`src/rtl/add_serial_pkg.sv`:
```
// Shared types and constants for the add_serial scheduler.
package add_serial_pkg;

    localparam int unsigned ADD_W              = 8;
    localparam int unsigned RESULT_LAT_DEFAULT = 11;

    typedef enum logic [1:0] {
        StIdle    = 2'd0,
        StLoad    = 2'd1,
        StWait    = 2'd2,
        StCapture = 2'd3
    } sched_state_e;

endpackage

```
`src/rtl/add_serial_sched_if.sv`:
```
// Client and adder-side signal bundle of the add_serial scheduler.
interface add_serial_sched_if
    import add_serial_pkg::*;
#(
    parameter int unsigned NREQ = 4,
    parameter int unsigned IDW  = 2
) ();
    logic [NREQ-1:0]       req;
    logic [NREQ*ADD_W-1:0] a_in;
    logic [NREQ*ADD_W-1:0] b_in;
    logic [NREQ-1:0]       gnt;
    logic [NREQ-1:0]       rsp_valid;
    logic [ADD_W-1:0]      rsp_sum;
    logic [IDW-1:0]        rsp_id;
    logic                  busy;
    logic                  add_en;
    logic [ADD_W-1:0]      add_a;
    logic [ADD_W-1:0]      add_b;
    logic [ADD_W-1:0]      add_out;

    // master: clients plus the adder instance; slave: the scheduler
    modport master (
        output req, a_in, b_in, add_out,
        input  gnt, rsp_valid, rsp_sum, rsp_id, busy, add_en, add_a, add_b
    );

    modport slave (
        input  req, a_in, b_in, add_out,
        output gnt, rsp_valid, rsp_sum, rsp_id, busy, add_en, add_a, add_b
    );

endinterface

```
`src/rtl/add_serial_sched_rr_pick.sv`:
```
// Combinational round-robin picker: first set request at or above the pointer, wrapping.
module rr_pick #(
    parameter int unsigned NREQ = 4,
    parameter int unsigned IDW  = 2
) (
    input  logic [NREQ-1:0] i_req,
    input  logic [IDW-1:0]  i_ptr,
    output logic            o_found,
    output logic [IDW-1:0]  o_idx
);

    int unsigned w_pos;

    always_comb begin
        o_found = 1'b0;
        o_idx   = '0;
        w_pos   = 0;
        for (int unsigned k = 0; k < NREQ; k++) begin
            w_pos = (int'(i_ptr) + k) % NREQ;
            if (!o_found && i_req[w_pos]) begin
                o_found = 1'b1;
                o_idx   = IDW'(w_pos);
            end
        end
    end

endmodule

```
`src/rtl/add_serial_sched.sv`:
```
// Round-robin scheduler sharing one bit-serial add_serial adder among NREQ clients.
module add_serial_sched
    import add_serial_pkg::*;
#(
    parameter int unsigned NREQ       = 4,
    parameter int unsigned IDW        = 2,
    parameter int unsigned RESULT_LAT = RESULT_LAT_DEFAULT
) (
    input logic               clk,
    input logic               rst_n,
    add_serial_sched_if.slave bus
);

    localparam int unsigned CNT_W = $clog2(RESULT_LAT);

    sched_state_e     r_state;
    sched_state_e     w_state_d;
    logic [IDW-1:0]   r_cur_id;
    logic [IDW-1:0]   r_rr_ptr;
    logic [CNT_W-1:0] r_wcnt;
    logic [ADD_W-1:0] r_add_a;
    logic [ADD_W-1:0] r_add_b;
    logic [ADD_W-1:0] r_rsp_sum;
    logic [IDW-1:0]   r_rsp_id;
    logic             w_found;
    logic [IDW-1:0]   w_idx;

    rr_pick #(
        .NREQ (NREQ),
        .IDW  (IDW)
    ) u_rr_pick (
        .i_req   (bus.req),
        .i_ptr   (r_rr_ptr),
        .o_found (w_found),
        .o_idx   (w_idx)
    );

    always_ff @(posedge clk or negedge rst_n) begin
        if (!rst_n) begin
            r_state <= StIdle;
        end else begin
            r_state <= w_state_d;
        end
    end

    always_comb begin
        w_state_d = r_state;
        unique case (r_state)
            StIdle:    if (w_found) w_state_d = StLoad;
            StLoad:    w_state_d = StWait;
            StWait:    if (r_wcnt == CNT_W'(RESULT_LAT - 1)) w_state_d = StCapture;
            StCapture: w_state_d = StIdle;
            default:   w_state_d = StIdle;
        endcase
    end

    always_ff @(posedge clk or negedge rst_n) begin
        if (!rst_n) begin
            r_cur_id  <= '0;
            r_rr_ptr  <= '0;
            r_wcnt    <= '0;
            r_add_a   <= '0;
            r_add_b   <= '0;
            r_rsp_sum <= '0;
            r_rsp_id  <= '0;
        end else begin
            unique case (r_state)
                StIdle: begin
                    // Operands are frozen here; the adder rereads them while running.
                    if (w_found) begin
                        r_cur_id <= w_idx;
                        r_add_a  <= bus.a_in[ADD_W*w_idx +: ADD_W];
                        r_add_b  <= bus.b_in[ADD_W*w_idx +: ADD_W];
                    end
                end
                StLoad: r_wcnt <= CNT_W'(1);
                StWait: r_wcnt <= r_wcnt + 1'b1;
                StCapture: begin
                    r_rsp_sum <= bus.add_out;
                    r_rsp_id  <= r_cur_id;
                    r_rr_ptr  <= (r_cur_id == IDW'(NREQ - 1)) ? '0 : r_cur_id + 1'b1;
                end
                default: ;
            endcase
        end
    end

    // The response strobe carries the live sum so owner, id and data line up in one cycle.
    always_comb begin
        bus.gnt       = '0;
        bus.rsp_valid = '0;
        bus.busy      = 1'b0;
        bus.add_en    = 1'b0;
        bus.rsp_sum   = r_rsp_sum;
        bus.rsp_id    = r_rsp_id;
        if (r_state != StIdle) begin
            bus.gnt[r_cur_id] = 1'b1;
            bus.busy          = 1'b1;
        end
        if (r_state == StLoad || r_state == StCapture) begin
            bus.add_en = 1'b1;
        end
        if (r_state == StCapture) begin
            bus.rsp_valid[r_cur_id] = 1'b1;
            bus.rsp_sum             = bus.add_out;
            bus.rsp_id              = r_cur_id;
        end
    end

    assign bus.add_a = r_add_a;
    assign bus.add_b = r_add_b;

endmodule

```
`src/flat_wrapper.sv`:
```
// flat-port wrapper written by rule: the top's interface ports become plain ports
module add_serial_sched_flat import add_serial_pkg::*;
#(
    parameter int unsigned NREQ       = 4,
    parameter int unsigned IDW        = 2,
    parameter int unsigned RESULT_LAT = RESULT_LAT_DEFAULT
)
  (clk, rst_n, bus_req, bus_a_in, bus_b_in, bus_add_out, bus_gnt, bus_rsp_valid, bus_rsp_sum, bus_rsp_id, bus_busy, bus_add_en, bus_add_a, bus_add_b);
  add_serial_sched_if #(.NREQ(NREQ), .IDW(IDW)) bus_i ();
  input logic clk;
  input logic rst_n;
  input wire logic [$bits(bus_i.req)-1:0] bus_req;
  input wire logic [$bits(bus_i.a_in)-1:0] bus_a_in;
  input wire logic [$bits(bus_i.b_in)-1:0] bus_b_in;
  input wire logic [$bits(bus_i.add_out)-1:0] bus_add_out;
  output wire logic [$bits(bus_i.gnt)-1:0] bus_gnt;
  output wire logic [$bits(bus_i.rsp_valid)-1:0] bus_rsp_valid;
  output wire logic [$bits(bus_i.rsp_sum)-1:0] bus_rsp_sum;
  output wire logic [$bits(bus_i.rsp_id)-1:0] bus_rsp_id;
  output wire logic [$bits(bus_i.busy)-1:0] bus_busy;
  output wire logic [$bits(bus_i.add_en)-1:0] bus_add_en;
  output wire logic [$bits(bus_i.add_a)-1:0] bus_add_a;
  output wire logic [$bits(bus_i.add_b)-1:0] bus_add_b;
  assign bus_i.req = bus_req;
  assign bus_i.a_in = bus_a_in;
  assign bus_i.b_in = bus_b_in;
  assign bus_i.add_out = bus_add_out;
  assign bus_gnt = bus_i.gnt;
  assign bus_rsp_valid = bus_i.rsp_valid;
  assign bus_rsp_sum = bus_i.rsp_sum;
  assign bus_rsp_id = bus_i.rsp_id;
  assign bus_busy = bus_i.busy;
  assign bus_add_en = bus_i.add_en;
  assign bus_add_a = bus_i.add_a;
  assign bus_add_b = bus_i.add_b;
  add_serial_sched #(.NREQ(NREQ), .IDW(IDW), .RESULT_LAT(RESULT_LAT)) u_core (.clk(clk), .rst_n(rst_n), .bus(bus_i));
endmodule
```
`config.mk`:
```
export PLATFORM = ihp-sg13g2
export DESIGN_NAME = add_serial_sched_flat
export DESIGN_NICKNAME = d
export VERILOG_FILES = /design/src/rtl/add_serial_pkg.sv /design/src/rtl/add_serial_sched_if.sv /design/src/rtl/add_serial_sched_rr_pick.sv /design/src/rtl/add_serial_sched.sv /design/src/flat_wrapper.sv
export SDC_FILE = /design/constraint.sdc
export NUM_CORES = 1
export LEC_CHECK = 0
export BUFFER_PORTS_ARGS = -buffer_cell sg13g2_buf_2
export CORE_MARGIN = 24
export CORE_UTILIZATION = 51
export CTS_CLUSTER_SIZE = 5
export DETAILED_ROUTE_END_ITERATION = 6
export PLACE_DENSITY = 0.79
export SYNTH_ARGS = -nofsm -noshare
export SYNTH_HDL_FRONTEND = slang
export SYNTH_SLANG_ARGS = --single-unit
```
`constraint.sdc`:
```
create_clock -name clk -period 1.4 [get_ports clk]
set_input_delay 0.07 -clock clk [delete_from_list [all_inputs] [get_ports clk]]
set_output_delay 0.07 -clock clk [all_outputs]
set_load 0.01 [all_outputs]
```
After elaboration in Yosys (flattened, before gate mapping)
Index checks and enable logic that the tools add are counted.
{"block": "word_totals", "output_inout_bits": 36, "wordCells": 70, "inputBits": 78, "regBits": 36}
{"block": "classes", "muxes": 29, "n_eq_ne": 7, "shifts": 2, "order_cmp": 6, "n_reduce_logical": 13, "addsub": 5}
{"op": "$shiftx 32x6->8", "n": 2}
{"op": "$mux 2", "n": 8}
{"op": "$lt 2x3->1 const B", "n": 5}
{"op": "$mux 1", "n": 11}
{"op": "$bmux 1 s2", "n": 4}
{"op": "$mux 4", "n": 2}
{"op": "$mux 8", "n": 1}
{"op": "$pmux 2 s4", "n": 1}
{"op": "$pmux 4 s2", "n": 1}
{"op": "$eq 2x2->1 const B", "n": 3}
{"op": "$add 2x1->2 const B", "n": 2}
{"op": "$add 2x2->2 const B", "n": 2}
{"op": "$add 4x1->4 const B", "n": 1}
{"op": "$eq 4x4->1 const B", "n": 1}
{"op": "$logic_and 1x1->1", "n": 4}
{"op": "$reduce_and 2->1", "n": 2}
{"op": "$reduce_bool 2->1", "n": 2}
{"op": "$logic_not 1->1", "n": 3}
{"op": "$demux 1 s2", "n": 1}
{"op": "$eq 2x1->1 const B", "n": 1}
{"op": "$ge 2x1->1 const B", "n": 1}
{"op": "$logic_not 2->1", "n": 1}
{"op": "$ne 2x1->1 const B", "n": 1}
{"op": "$ne 2x2->1 const B", "n": 1}
{"op": "$logic_or 1x1->1", "n": 1}

Longest topological paths before layout
Gate-level depths: netlist of the first run.
{"block": "logic_depth", "word_depth": 14, "depth_mapped": 9, "mapped_depth_nobuf": 5}

By module
From an unflattened synthesis of the first run, not the netlist that was laid out.
{"block": "hier_totals", "hier_cells": 153, "hier_area_um2": 3648.8}
{"module": "add_serial_sched", "seq_area_each_um2": 1763.6, "instances": 1, "area_per_inst_um2": 3512.7, "cells_per_inst": 139}
{"module": "rr_pick", "seq_area_each_um2": 0.0, "instances": 1, "area_per_inst_um2": 136.1, "cells_per_inst": 14}

Least setup slack after synthesis of the first run
Ideal clock, no wire load.
{"block": "synth_timing", "path_kind": "reg2reg", "start": "register u_core.r_rr_ptr[1]", "end": "register u_core.r_add_b[1] (netlist: u_core.bus.add_b[1])", "setup_slack_ns": 0.254, "setup_ns": 0.131, "synth_period_minus_slack_ns": 1.146, "path_stages_with_launch": 10, "path_buffers": 4, "required_time_ns": 1.269, "t_arrival_ns": 1.015, "cell_sequence": "dfrbpq_1 -> mux2_1 -> buf_4 -> nand2b_1 -> buf_8 -> and3_1 -> buf_8 -> buf_8 -> nand4_1 -> nand4_1"}
{"block": "synth_between", "elab_chain_len": 13, "elab_cells_between_ends": 27, "cone_classes": "add/sub (3); shift (1); mux (16); reduce/logical (7)"}
{"item": "start, declared", "line": "add_serial_sched.sv:19", "text": "logic [IDW-1:0] r_rr_ptr;"}
{"item": "start signal, assigned", "line": "add_serial_sched.sv:81", "text": "r_rr_ptr <= (r_cur_id == IDW'(NREQ - 1)) ? '0 : r_cur_id + 1'b1;"}
{"item": "branches (longest 13 deep; another with $add 2x1->2)"}
{"item": "end signal, assigned", "line": "add_serial_sched.sv:73", "text": "r_add_b <= bus.b_in[ADD_W*w_idx +: ADD_W];"}
{"item": "end, declared", "line": "add_serial_sched.sv:22", "text": "logic [ADD_W-1:0] r_add_b;"}
Parallel ways; which one is timed is not known. The select of a mux whose other input is x is not followed.
A chain may end at the register's enable or synchronous reset.

Worst setup path in the final report of the first run
{"block": "layout_timing", "start": "register u_core.r_rr_ptr[1]", "end": "register u_core.r_add_a[4] (netlist: u_core.bus.add_a[4])"}
{"block": "layout_between", "elab_chain_len": 13, "elab_cells_between_ends": 27, "cone_classes": "add/sub (3); shift (1); mux (16); reduce/logical (7)"}
{"item": "branches (longest 13 deep; another with $add 2x1->2)"}
{"item": "end signal, assigned", "line": "add_serial_sched.sv:72", "text": "r_add_a <= bus.a_in[ADD_W*w_idx +: ADD_W];"}
{"item": "end, declared", "line": "add_serial_sched.sv:21", "text": "logic [ADD_W-1:0] r_add_a;"}
Parallel ways; which one is timed is not known. The select of a mux whose other input is x is not followed.

==> impl_metrics.json, run 1 <==
{
  "grt_util_metal4_pct": 0.460,
  "metal3_usage_pct": 14.4,
  "drt_iter0_markers": 271,
  "yosys_warnings": 1,
  "syn_nets": 387,
  "cts_hold_buf": 0,
  "grt_start_max_net_pins": 9,
  "cts_buffers": 9,
  "nets": 531,
  "clockBufferDepth": 2,
  "grt_antenna_before_repair": 0,
  "synth_area_leader_cell": "dfrbpq_1",
  "cts_root_buf": "buf_4",
  "worst_pin_slew_ns": 0.414,
  "slew_viol_final": 0,
  "power_leakage_nw": 211,
  "metal2_usage_pct": 21.5,
  "yosysSeqAreaShare_pct": 38.3,
  "grt_setup_unrepaired": "no",
  "row_count": 24,
  "dr.pass1.iters": 6,
  "multi_input_area_mm2": 0.00244,
  "synth.area.top_cells": "dfrbpq_1, nand4_1, nand2_1",
  "drv_cap": 0,
  "grt_overflow_total": 0,
  "die_y_um": 143,
  "ys_ff_latch": 36,
  "synth_common_cells": "nand4_1, nand2_1, dfrbpq_1",
  "h-tree-depth": 3,
  "syn_area_mm2": 0.00461,
  "drcViolationCount": 0,
  "portBuffers": 113,
  "wl_per_cell_um": 29.4,
  "wl_metal2_um": 6440,
  "vias": 2931,
  "required_ns": 1.50,
  "p_per_area_mw_per_mm2": 864,
  "vias_per_cell": 6.44,
  "clock_latency_ns": 0.23,
  "diodes": 0,
  "grt_usage_pct": 8.88,
  "crit_buf_inv": 1,
  "die_w_um": 143,
  "place_congestion": 0.554,
  "start_util_pct": 53.5,
  "setup.worst_path.class": "flop to flop",
  "max_slew_margin_pct": 83.5,
  "fin_skew_ns": 0.00901,
  "setup_viol": 0,
  "hold_viol": 0,
  "drive_gt1_share_pct": 29.9,
  "arrival_ns": 1.43,
  "drv_fanout": 0,
  "routed_wl_um": 13400,
  "yosysMostFrequentCell": "nand4_1",
  "grt_pass1_wl_um": 19700,
  "syn_inst": 309,
  "ir_worst_vdd_uv": 17400,
  "rrSetupSlack_ns": 0.07,
  "wl_metal3_um": 6180,
  "crit_fanout": 8,
  "syn2layout_area_growth_pct": 25.6,
  "ant_nets": 0,
  "avgSynthCellArea_um2": 14.9,
  "finalSetupTns_ns": 0,
  "slowest_stage": "dfrbpq_1",
  "cp_top_family": "compound AO/OA/AOI/OAI gates",
  "route.metal4.wl_um": 769,
  "top_usage_layer": "Metal2",
  "synth_ff_type": "dfrbpq_1",
  "pin_count": 114,
  "synthDominantCellAreaShare_pct": 38.3,
  "crit_chain": "nand2_2, a221oi_1, buf_1, o21ai_1, a21o_1, nand4_1",
  "final_core_util_pct": 67.2,
  "dpl.hpwl_um": 11200,
  "end_kind": "flop",
  "fin_crit_sh_pct": 94.9,
  "cp-start-kind": "flop",
  "nWellTaps": 0,
  "grt_pass1_vias": 2907,
  "max_stage_delay_ns": 0.25,
  "register_area_mm2": 0.00176,
  "min_path_type": "input pin to flop",
  "yosysUniqueCellTypes": 31,
  "dieArea_mm2": 0.0205,
  "fillers": 442,
  "clk_pin_slew_worst_paths_ns": 0.05,
  "cts_num_sinks": 36,
  "min_period_ns": 1.33,
  "clock.fmax_mhz": 753,
  "status": "complete, no violations",
  "core_mm2": 0.00862,
  "cts_tree": "built"
}
## per-layer routing
layer | up-vias | share of wire (%)
Metal2 | 1351 | 48
Metal3 | 115 | 46
Metal5 | - | 0
Metal4 | 0 | 5.7
Metal1 | 1465 | -
## worst paths after layout
kind | from | to | cells after the start
max | u_core.r_rr_ptr[1]$_DFFE_PN0P_ | u_core.bus.add_a[4]$_DFFE_PN0P_ | 6
min | bus_add_out[2] | u_core.r_rsp_sum[2]$_DFF_PN0_ | 2
max reg2reg | u_core.r_rr_ptr[1]$_DFFE_PN0P_ | u_core.bus.add_a[4]$_DFFE_PN0P_ | 6
min reg2reg | u_core.r_rsp_id[0]$_DFF_PN0_ | u_core.r_rsp_id[0]$_DFF_PN0_ | 1
max in group asynchronous | rst_n | u_core.r_rsp_id[1]$_DFF_PN0_ | 3
min in group asynchronous | rst_n | u_core.bus.add_b[6]$_DFFE_PN0P_ | 1
## cell families (layout without fill, tap and decap cells)
logic type | count (synthesis) | count (layout) | synth area share (%)
AO/OA/AOI/OAI | 55 | 55 | 14.4
XOR/XNOR | 1 | 1 | 0.315
buffers and inverters | 37 | 183 | 8.85
flip-flops | 36 | 36 | 38.3
multiplexers | 9 | 9 | 3.54
AND/OR/NAND/NOR | 171 | 171 | 34.6
## final cells by class
cell class              instances  area share (%)
multi-input cells             236            42.2
flip-flops and latches         36            30.5
clock buffers                   9            2.26
repair buffers                162            24.0
clock inverters                 4           0.376
inverters                       8           0.752
## flip-flops by register name, indices dropped and copies added (netlist names)
signal            cells
u_core.bus.add_a      8
u_core.bus.add_b      8
u_core.r_cur_id       2
u_core.r_rr_ptr       2
u_core.r_rsp_id       2
u_core.r_rsp_sum      8
u_core.r_state        2
u_core.r_wcnt         4
## cells in the final DEF (no fill, tap or decap), types with 9 or more instances in the layout
cell        n
inv_1      12
buf_1      44
nor2_1     22
a221oi_1   17
mux2_1      9
dfrbpq_1   36
buf_4       9
nand4_1    64
buf_2     118
o21ai_1    11
a21o_1     18
nor2b_1    20
nand2_1    36
## report_power, final
part	switching, mW	internal (mW)
Clock	0.244	0.244
Sequential	0.183	2.09
Combinational	1.31	0.927
Total	1.74	3.26
## worst register-to-register path, stage by stage, from the launching register on
cell	delay [ns]
dfrbpq_1	0.25
nand2_2	0.10
a221oi_1	0.24
buf_1	0.15
o21ai_1	0.23
a21o_1	0.18
nand4_1	0.05
## per-stage QoR
stage	cell area (µm²)	hold slack, ns	setup WS (ns)	instances	power, mW
5_1_grt	5790	0.0276	0.00127	455	5.33
6_report	5790	0.0518	0.0720	455	5.00
2_1_floorplan	4610	0.167	0.254	309	3.74
4_1_cts	5780	0.0360	0.0610	454	5.00
3_5_place_dp	5630	0.282	0.0782	441	4.51
3_3_place_gp	5630	0.277	0.153	441	4.42
## timing repair
action	CTS	global route
resized for setup	0	2
setup buffers	0	1
setup endpoints to repair	0	12
Note: power is estimated with default switching activity, not from simulation.
==> inputs of run 2 (changes only) <==
--- a/config.mk
+++ b/config.mk
@@ -5,12 +5,14 @@
 export SDC_FILE = /design/constraint.sdc
 export NUM_CORES = 1
 export LEC_CHECK = 0
+export ABC_AREA = 1
 export BUFFER_PORTS_ARGS = -buffer_cell sg13g2_buf_2
 export CORE_MARGIN = 24
-export CORE_UTILIZATION = 51
+export CORE_UTILIZATION = 49
 export CTS_CLUSTER_SIZE = 5
 export DETAILED_ROUTE_END_ITERATION = 6
-export PLACE_DENSITY = 0.79
+export PLACE_DENSITY = 0.78
+export RECOVER_POWER = 25
 export SYNTH_ARGS = -nofsm -noshare
 export SYNTH_HDL_FRONTEND = slang
 export SYNTH_SLANG_ARGS = --single-unit
==> impl_metrics.json, run 2 <==
{
  "cp-start-kind": "flop",
  "syn2layout_area_growth_pct": 35.9,
  "routed_wl_um": 10800,
  "drive_gt1_share_pct": 33.3,
  "die_w_um": 140,
  "grt_overflow_total": 0,
  "wl_per_cell_um": 23.1,
  "nets": 542,
  "syn_inst": 313,
  "drt_iter0_markers": 95,
  "portBuffers": 113,
  "clock.fmax_mhz": 731,
  "layout_common_cells": "buf_2, nand2_1, nand3_1",
  "avgSynthCellArea_um2": 13.2,
  "synth.area.top_cells": "dfrbpq_1, nand2_1, nand3_1",
  "synth_ff_type": "dfrbpq_1",
  "grt_pass1_wl_um": 16200,
  "slew_viol_final": 0,
  "cts_buffers": 9,
  "synthDominantCellAreaShare_pct": 42.8,
  "min_period_ns": 1.37,
  "fin_crit_sh_pct": 97.8,
  "synth_area_leader_cell": "dfrbpq_1",
  "grt_antenna_before_repair": 0,
  "fin_skew_ns": 0.00369,
  "max_slew_margin_pct": 90.4,
  "setup.worst_path.class": "flop to flop",
  "dieArea_mm2": 0.0195,
  "diodes": 0,
  "rrSetupSlack_ns": 0.03,
  "grt_pass1_vias": 2575,
  "die_y_um": 140,
  "yosysSeqAreaShare_pct": 42.8,
  "status": "complete, no violations",
  "worst_pin_slew_ns": 0.241,
  "syn_area_mm2": 0.00412,
  "arrival_ns": 1.47,
  "design_area_mm2": 0.00560,
  "cts_num_sinks": 36,
  "cts_tree": "built",
  "crit_fanout": 8,
  "power_leakage_nw": 182,
  "vias": 2389,
  "cts_root_buf": "buf_4",
  "required_ns": 1.50,
  "row_count": 23,
  "nWellTaps": 0,
  "grt_start_max_net_pins": 9,
  "synth_common_cells": "nand2_1, nand3_1, nand2b_1",
  "drv_fanout": 0,
  "drv_cap": 0,
  "dr.pass1.iters": 4,
  "yosysUniqueCellTypes": 23,
  "ant_nets": 0,
  "setup_viol": 0,
  "yosys_warnings": 1,
  "hold_viol": 0,
  "syn_nets": 391,
  "pin_count": 114,
  "place_congestion": 0.583,
  "fillers": 420,
  "ir_worst_vdd_uv": 26800,
  "clk_pin_slew_worst_paths_ns": 0.04,
  "h-tree-depth": 3,
  "dpl.hpwl_um": 9200,
  "yosysMostFrequentCell": "nand2_1",
  "core_mm2": 0.00797,
  "drcViolationCount": 0,
  "wl_metal3_um": 5300,
  "min_path_type": "input pin to flop",
  "cts_hold_buf": 0,
  "placed_area_mm2": 0.00535,
  "p_per_area_mw_per_mm2": 1110,
  "ys_ff_latch": 36,
  "clock_latency_ns": 0.22,
  "end_kind": "flop",
  "start_util_pct": 51.7,
  "grt_usage_pct": 7.48,
  "p_total_mw": 6.21,
  "vias_per_cell": 5.13,
  "route.metal4.wl_um": 79,
  "grt_setup_unrepaired": "yes",
  "final_common_cell": "buf_2",
  "wl_metal2_um": 5380,
  "clockBufferDepth": 2
}
run 2: cell types whose count changed after synthesis, moves of 4 or more:
cell,change
nand2_1,+26
nand2b_1,+38
nand3_1,+44
a221oi_1,-17
buf_4,-4
buf_1,-7
buf_8,-4
a21o_1,-17
nor2b_1,-20
nand4_1,-63
o21ai_1,+5
inv_1,+30
run 2: layout make-up:
class / instances / area (µm²) / area share (%)
flip-flops and latches: 36 / 1770 / 31.6
inverters: 41 / 238 / 4.24
clock buffers: 9 / 131 / 2.33
multi-input cells: 223 / 2000 / 35.7
clock inverters: 4 / 21.8 / 0.389
repair buffers: 153 / 1440 / 25.8
run 2: metrics by stage:
stage	hold WS [ns]	std cells	utilization (%)	setup TNS [ns]	setup slack, ns
after CTS	0.0524	465	69.3	0	0.00584
after detailed placement	0.281	450	67.1	-0.892	-0.0917
after floorplan	0.167	313	-	0	0.148
after global routing	0.0455	466	70.2	-1.07	-0.0874
after global placement	0.274	450	67.1	0	0.0155
final	0.0616	466	70.2	0	0.0313
run 2: timing repair:
action,CTS,global route
resized for setup,1,17
setup buffers,2,1
setup endpoints to repair,16,18
pin swaps,1,7
run 2: layer usage:
metal | share of wire [%] | global-route usage (%)
Metal2 | 50 | 16.8
Metal3 | 49 | 13.4
Metal4 | 0.73 | 0
Metal5 | 0 | 0
run 2: logic make-up (layout without fill, tap and decap cells):
| logic type | Yosys count | count (layout) | share of synthesized area [%] |
|---|---|---|---|
| multiplexers | 8 | 8 | 3.52 |
| buffers and inverters | 54 | 207 | 9.30 |
| AO/OA/AOI/OAI | 22 | 22 | 4.93 |
| flip-flops | 36 | 36 | 42.8 |
| AND/OR/NAND/NOR | 191 | 191 | 38.7 |
| XOR/XNOR | 2 | 2 | 0.705 |
run 2: path summary, 6_finish.rpt:
path / start / to / cells past startpoint
worst max-delay path: u_core.r_rr_ptr[0]$_DFFE_PN0P_ / u_core.bus.add_b[3]$_DFFE_PN0P_ / 14
worst min-delay path: bus_add_out[4] / u_core.r_rsp_sum[4]$_DFF_PN0_ / 2
worst max register to register: u_core.r_rr_ptr[0]$_DFFE_PN0P_ / u_core.bus.add_b[3]$_DFFE_PN0P_ / 14
worst min register to register: u_core.bus.add_a[3]$_DFFE_PN0P_ / u_core.bus.add_a[3]$_DFFE_PN0P_ / 2
max in group asynchronous: rst_n / u_core.bus.add_a[4]$_DFFE_PN0P_ / 3
min in group asynchronous: rst_n / u_core.r_rsp_sum[0]$_DFF_PN0_ / 1
run 2: where the power goes:
group	switching (mW)	internal, mW
Combinational	1.79	1.60
Clock	0.234	0.244
Sequential	0.192	2.14
run 2: critical path, stage by stage (launching register included):
cell      delay [ns]
dfrbpq_2        0.26
inv_4           0.06
nand2_1         0.04
nand2_1         0.08
nor2_1          0.12
nor2_2          0.07
nand2_1         0.05
nand3_1         0.10
nand2_2         0.07
buf_8           0.09
buf_4           0.10
nand2_1         0.06
o21ai_1         0.05
nand2_1         0.07
nand3_1         0.04
==> inputs of run 3 (changes only) <==
==> constraint.sdc (replaced) <==
create_clock -name clk -period 1.55 [get_ports clk]
set_input_delay 0.0775 -clock clk [delete_from_list [all_inputs] [get_ports clk]]
set_output_delay 0.0775 -clock clk [all_outputs]
set_load 0.01 [all_outputs]
==> impl_metrics.json, run 3 (synthesis results as in run 2) <==
{
  "fin_crit_sh_pct": 94.3,
  "drcViolationCount": 0,
  "die_w_um": 140,
  "portBuffers": 113,
  "slowest_stage": "dfrbpq_2",
  "wl_metal2_um": 5530,
  "placed_area_mm2": 0.00522,
  "dpl.hpwl_um": 9050,
  "cts_hold_buf": 0,
  "syn2layout_area_growth_pct": 33.1,
  "crit_fanout": 8,
  "end_kind": "flop",
  "grt_antenna_before_repair": 0,
  "design_area_mm2": 0.00548,
  "grt_overflow_total": 0,
  "clockBufferDepth": 2,
  "start_util_pct": 51.7,
  "worst_pin_slew_ns": 0.261,
  "crit_chain": "buf_1, nand2_1, nand2_1, nand2_1, nor2_1, nand3_1, nand3b_1, buf_2, inv_2, nor2_2, buf_8, nand3_1, nand3_1",
  "clock.fmax_mhz": 684,
  "cts_tree": "built",
  "grt_pass1_wl_um": 16000,
  "nWellTaps": 0,
  "min_period_ns": 1.46,
  "arrival_ns": 1.57,
  "die_y_um": 140,
  "drt_iter0_markers": 93,
  "diodes": 0,
  "wl_metal3_um": 5160,
  "dieArea_mm2": 0.0195,
  "drv_cap": 0,
  "ir_worst_vdd_uv": 18700,
  "h-tree-depth": 3,
  "ant_nets": 0,
  "fin_cells": 460,
  "power_leakage_nw": 185,
  "cts_root_buf": "buf_4",
  "layout_common_cells": "buf_2, nand2_1, nand3_1",
  "hold_viol": 0,
  "grt_start_max_net_pins": 9,
  "highest_layer": "Metal4",
  "route.metal4.wl_um": 150,
  "p_total_mw": 5.38,
  "clock_latency_ns": 0.23,
  "setup_viol": 0,
  "cts_buffers": 9,
  "nets": 536,
  "rrSetupSlack_ns": 0.09,
  "min_path_type": "input pin to flop",
  "grt_usage_pct": 7.43,
  "whs_ns": 0.0636,
  "status": "complete, no violations",
  "grt_pass1_vias": 2463,
  "fin_skew_ns": 0.00617,
  "routed_wl_um": 10800,
  "max_slew_margin_pct": 89.6,
  "wl_per_cell_um": 23.6,
  "pin_count": 114,
  "row_count": 23,
  "clk_pin_slew_worst_paths_ns": 0.04,
  "p_per_area_mw_per_mm2": 981,
  "cts_num_sinks": 36,
  "core_mm2": 0.00797,
  "final_common_cell": "buf_2",
  "place_congestion": 0.576,
  "dr.pass1.iters": 4,
  "required_ns": 1.66,
  "cp-start-kind": "flop",
  "vias_per_cell": 5.15,
  "drv_fanout": 0,
  "max_stage_delay_ns": 0.24,
  "setup.worst_path.class": "flop to flop",
  "slew_viol_final": 0,
  "vias": 2367,
  "placed_cells": 439,
  "drive_gt1_share_pct": 31.7
}
## run 3: layout make-up
cell class              count  area, µm²
clock buffers               9        131
clock inverters             4       21.8
fillers                   441       2490
inverters                  41        236
multi-input cells         223       1990
flip-flops and latches     36       1770
repair buffers            147       1340
## run 3: repair_timing
item,CTS,global route
endpoints found under the setup margin,8,17
setup buffers,2,6
resized for setup,0,14
pin swaps,0,3
## run 3: worst max-delay path, delay by kind of cell (launching register included)
kind,cells,cell delay (ns)
simple gates,9,0.71
buf+inv,4,0.37
flops,1,0.24
## run 3: power breakdown
group	internal, mW	total [mW]	switching (mW)
clock network	0.220	0.435	0.214
registers	1.93	2.11	0.179
logic	1.25	2.83	1.58
total	3.40	5.38	1.97
## run 3: metrics by stage
step	util, %	TNS, ns	worst slack [ns]
2_1_floorplan	-	0	0.298
3_3_place_gp	65.5	0	0.0463
3_5_place_dp	65.5	-0.546	-0.0817
4_1_cts	67.6	0	0.000975
5_1_grt	68.8	-0.248	-0.0424
6_report	68.8	0	0.0879
## run 3: worst paths after layout
kind,endpoint,cells after the start,startpoint
max in group asynchronous,u_core.bus.add_b[1]$_DFFE_PN0P_,3,rst_n
setup reg to reg,u_core.bus.add_a[7]$_DFFE_PN0P_,13,u_core.r_rr_ptr[0]$_DFFE_PN0P_
min in group asynchronous,u_core.r_rsp_sum[5]$_DFF_PN0_,1,rst_n
setup / recovery,u_core.bus.add_a[7]$_DFFE_PN0P_,13,u_core.r_rr_ptr[0]$_DFFE_PN0P_
hold reg to reg,u_core.bus.add_b[0]$_DFFE_PN0P_,2,u_core.bus.add_b[0]$_DFFE_PN0P_
hold / removal,u_core.r_rsp_sum[2]$_DFF_PN0_,2,bus_add_out[2]
## run 3: routing by layer
metal | GRT usage, % | vias to the layer above
Metal3 | 12.8 | 35
Metal2 | 17.2 | 1028
Metal4 | 0.189 | 0
Metal1 | - | 1304
Metal5 | 0 | -
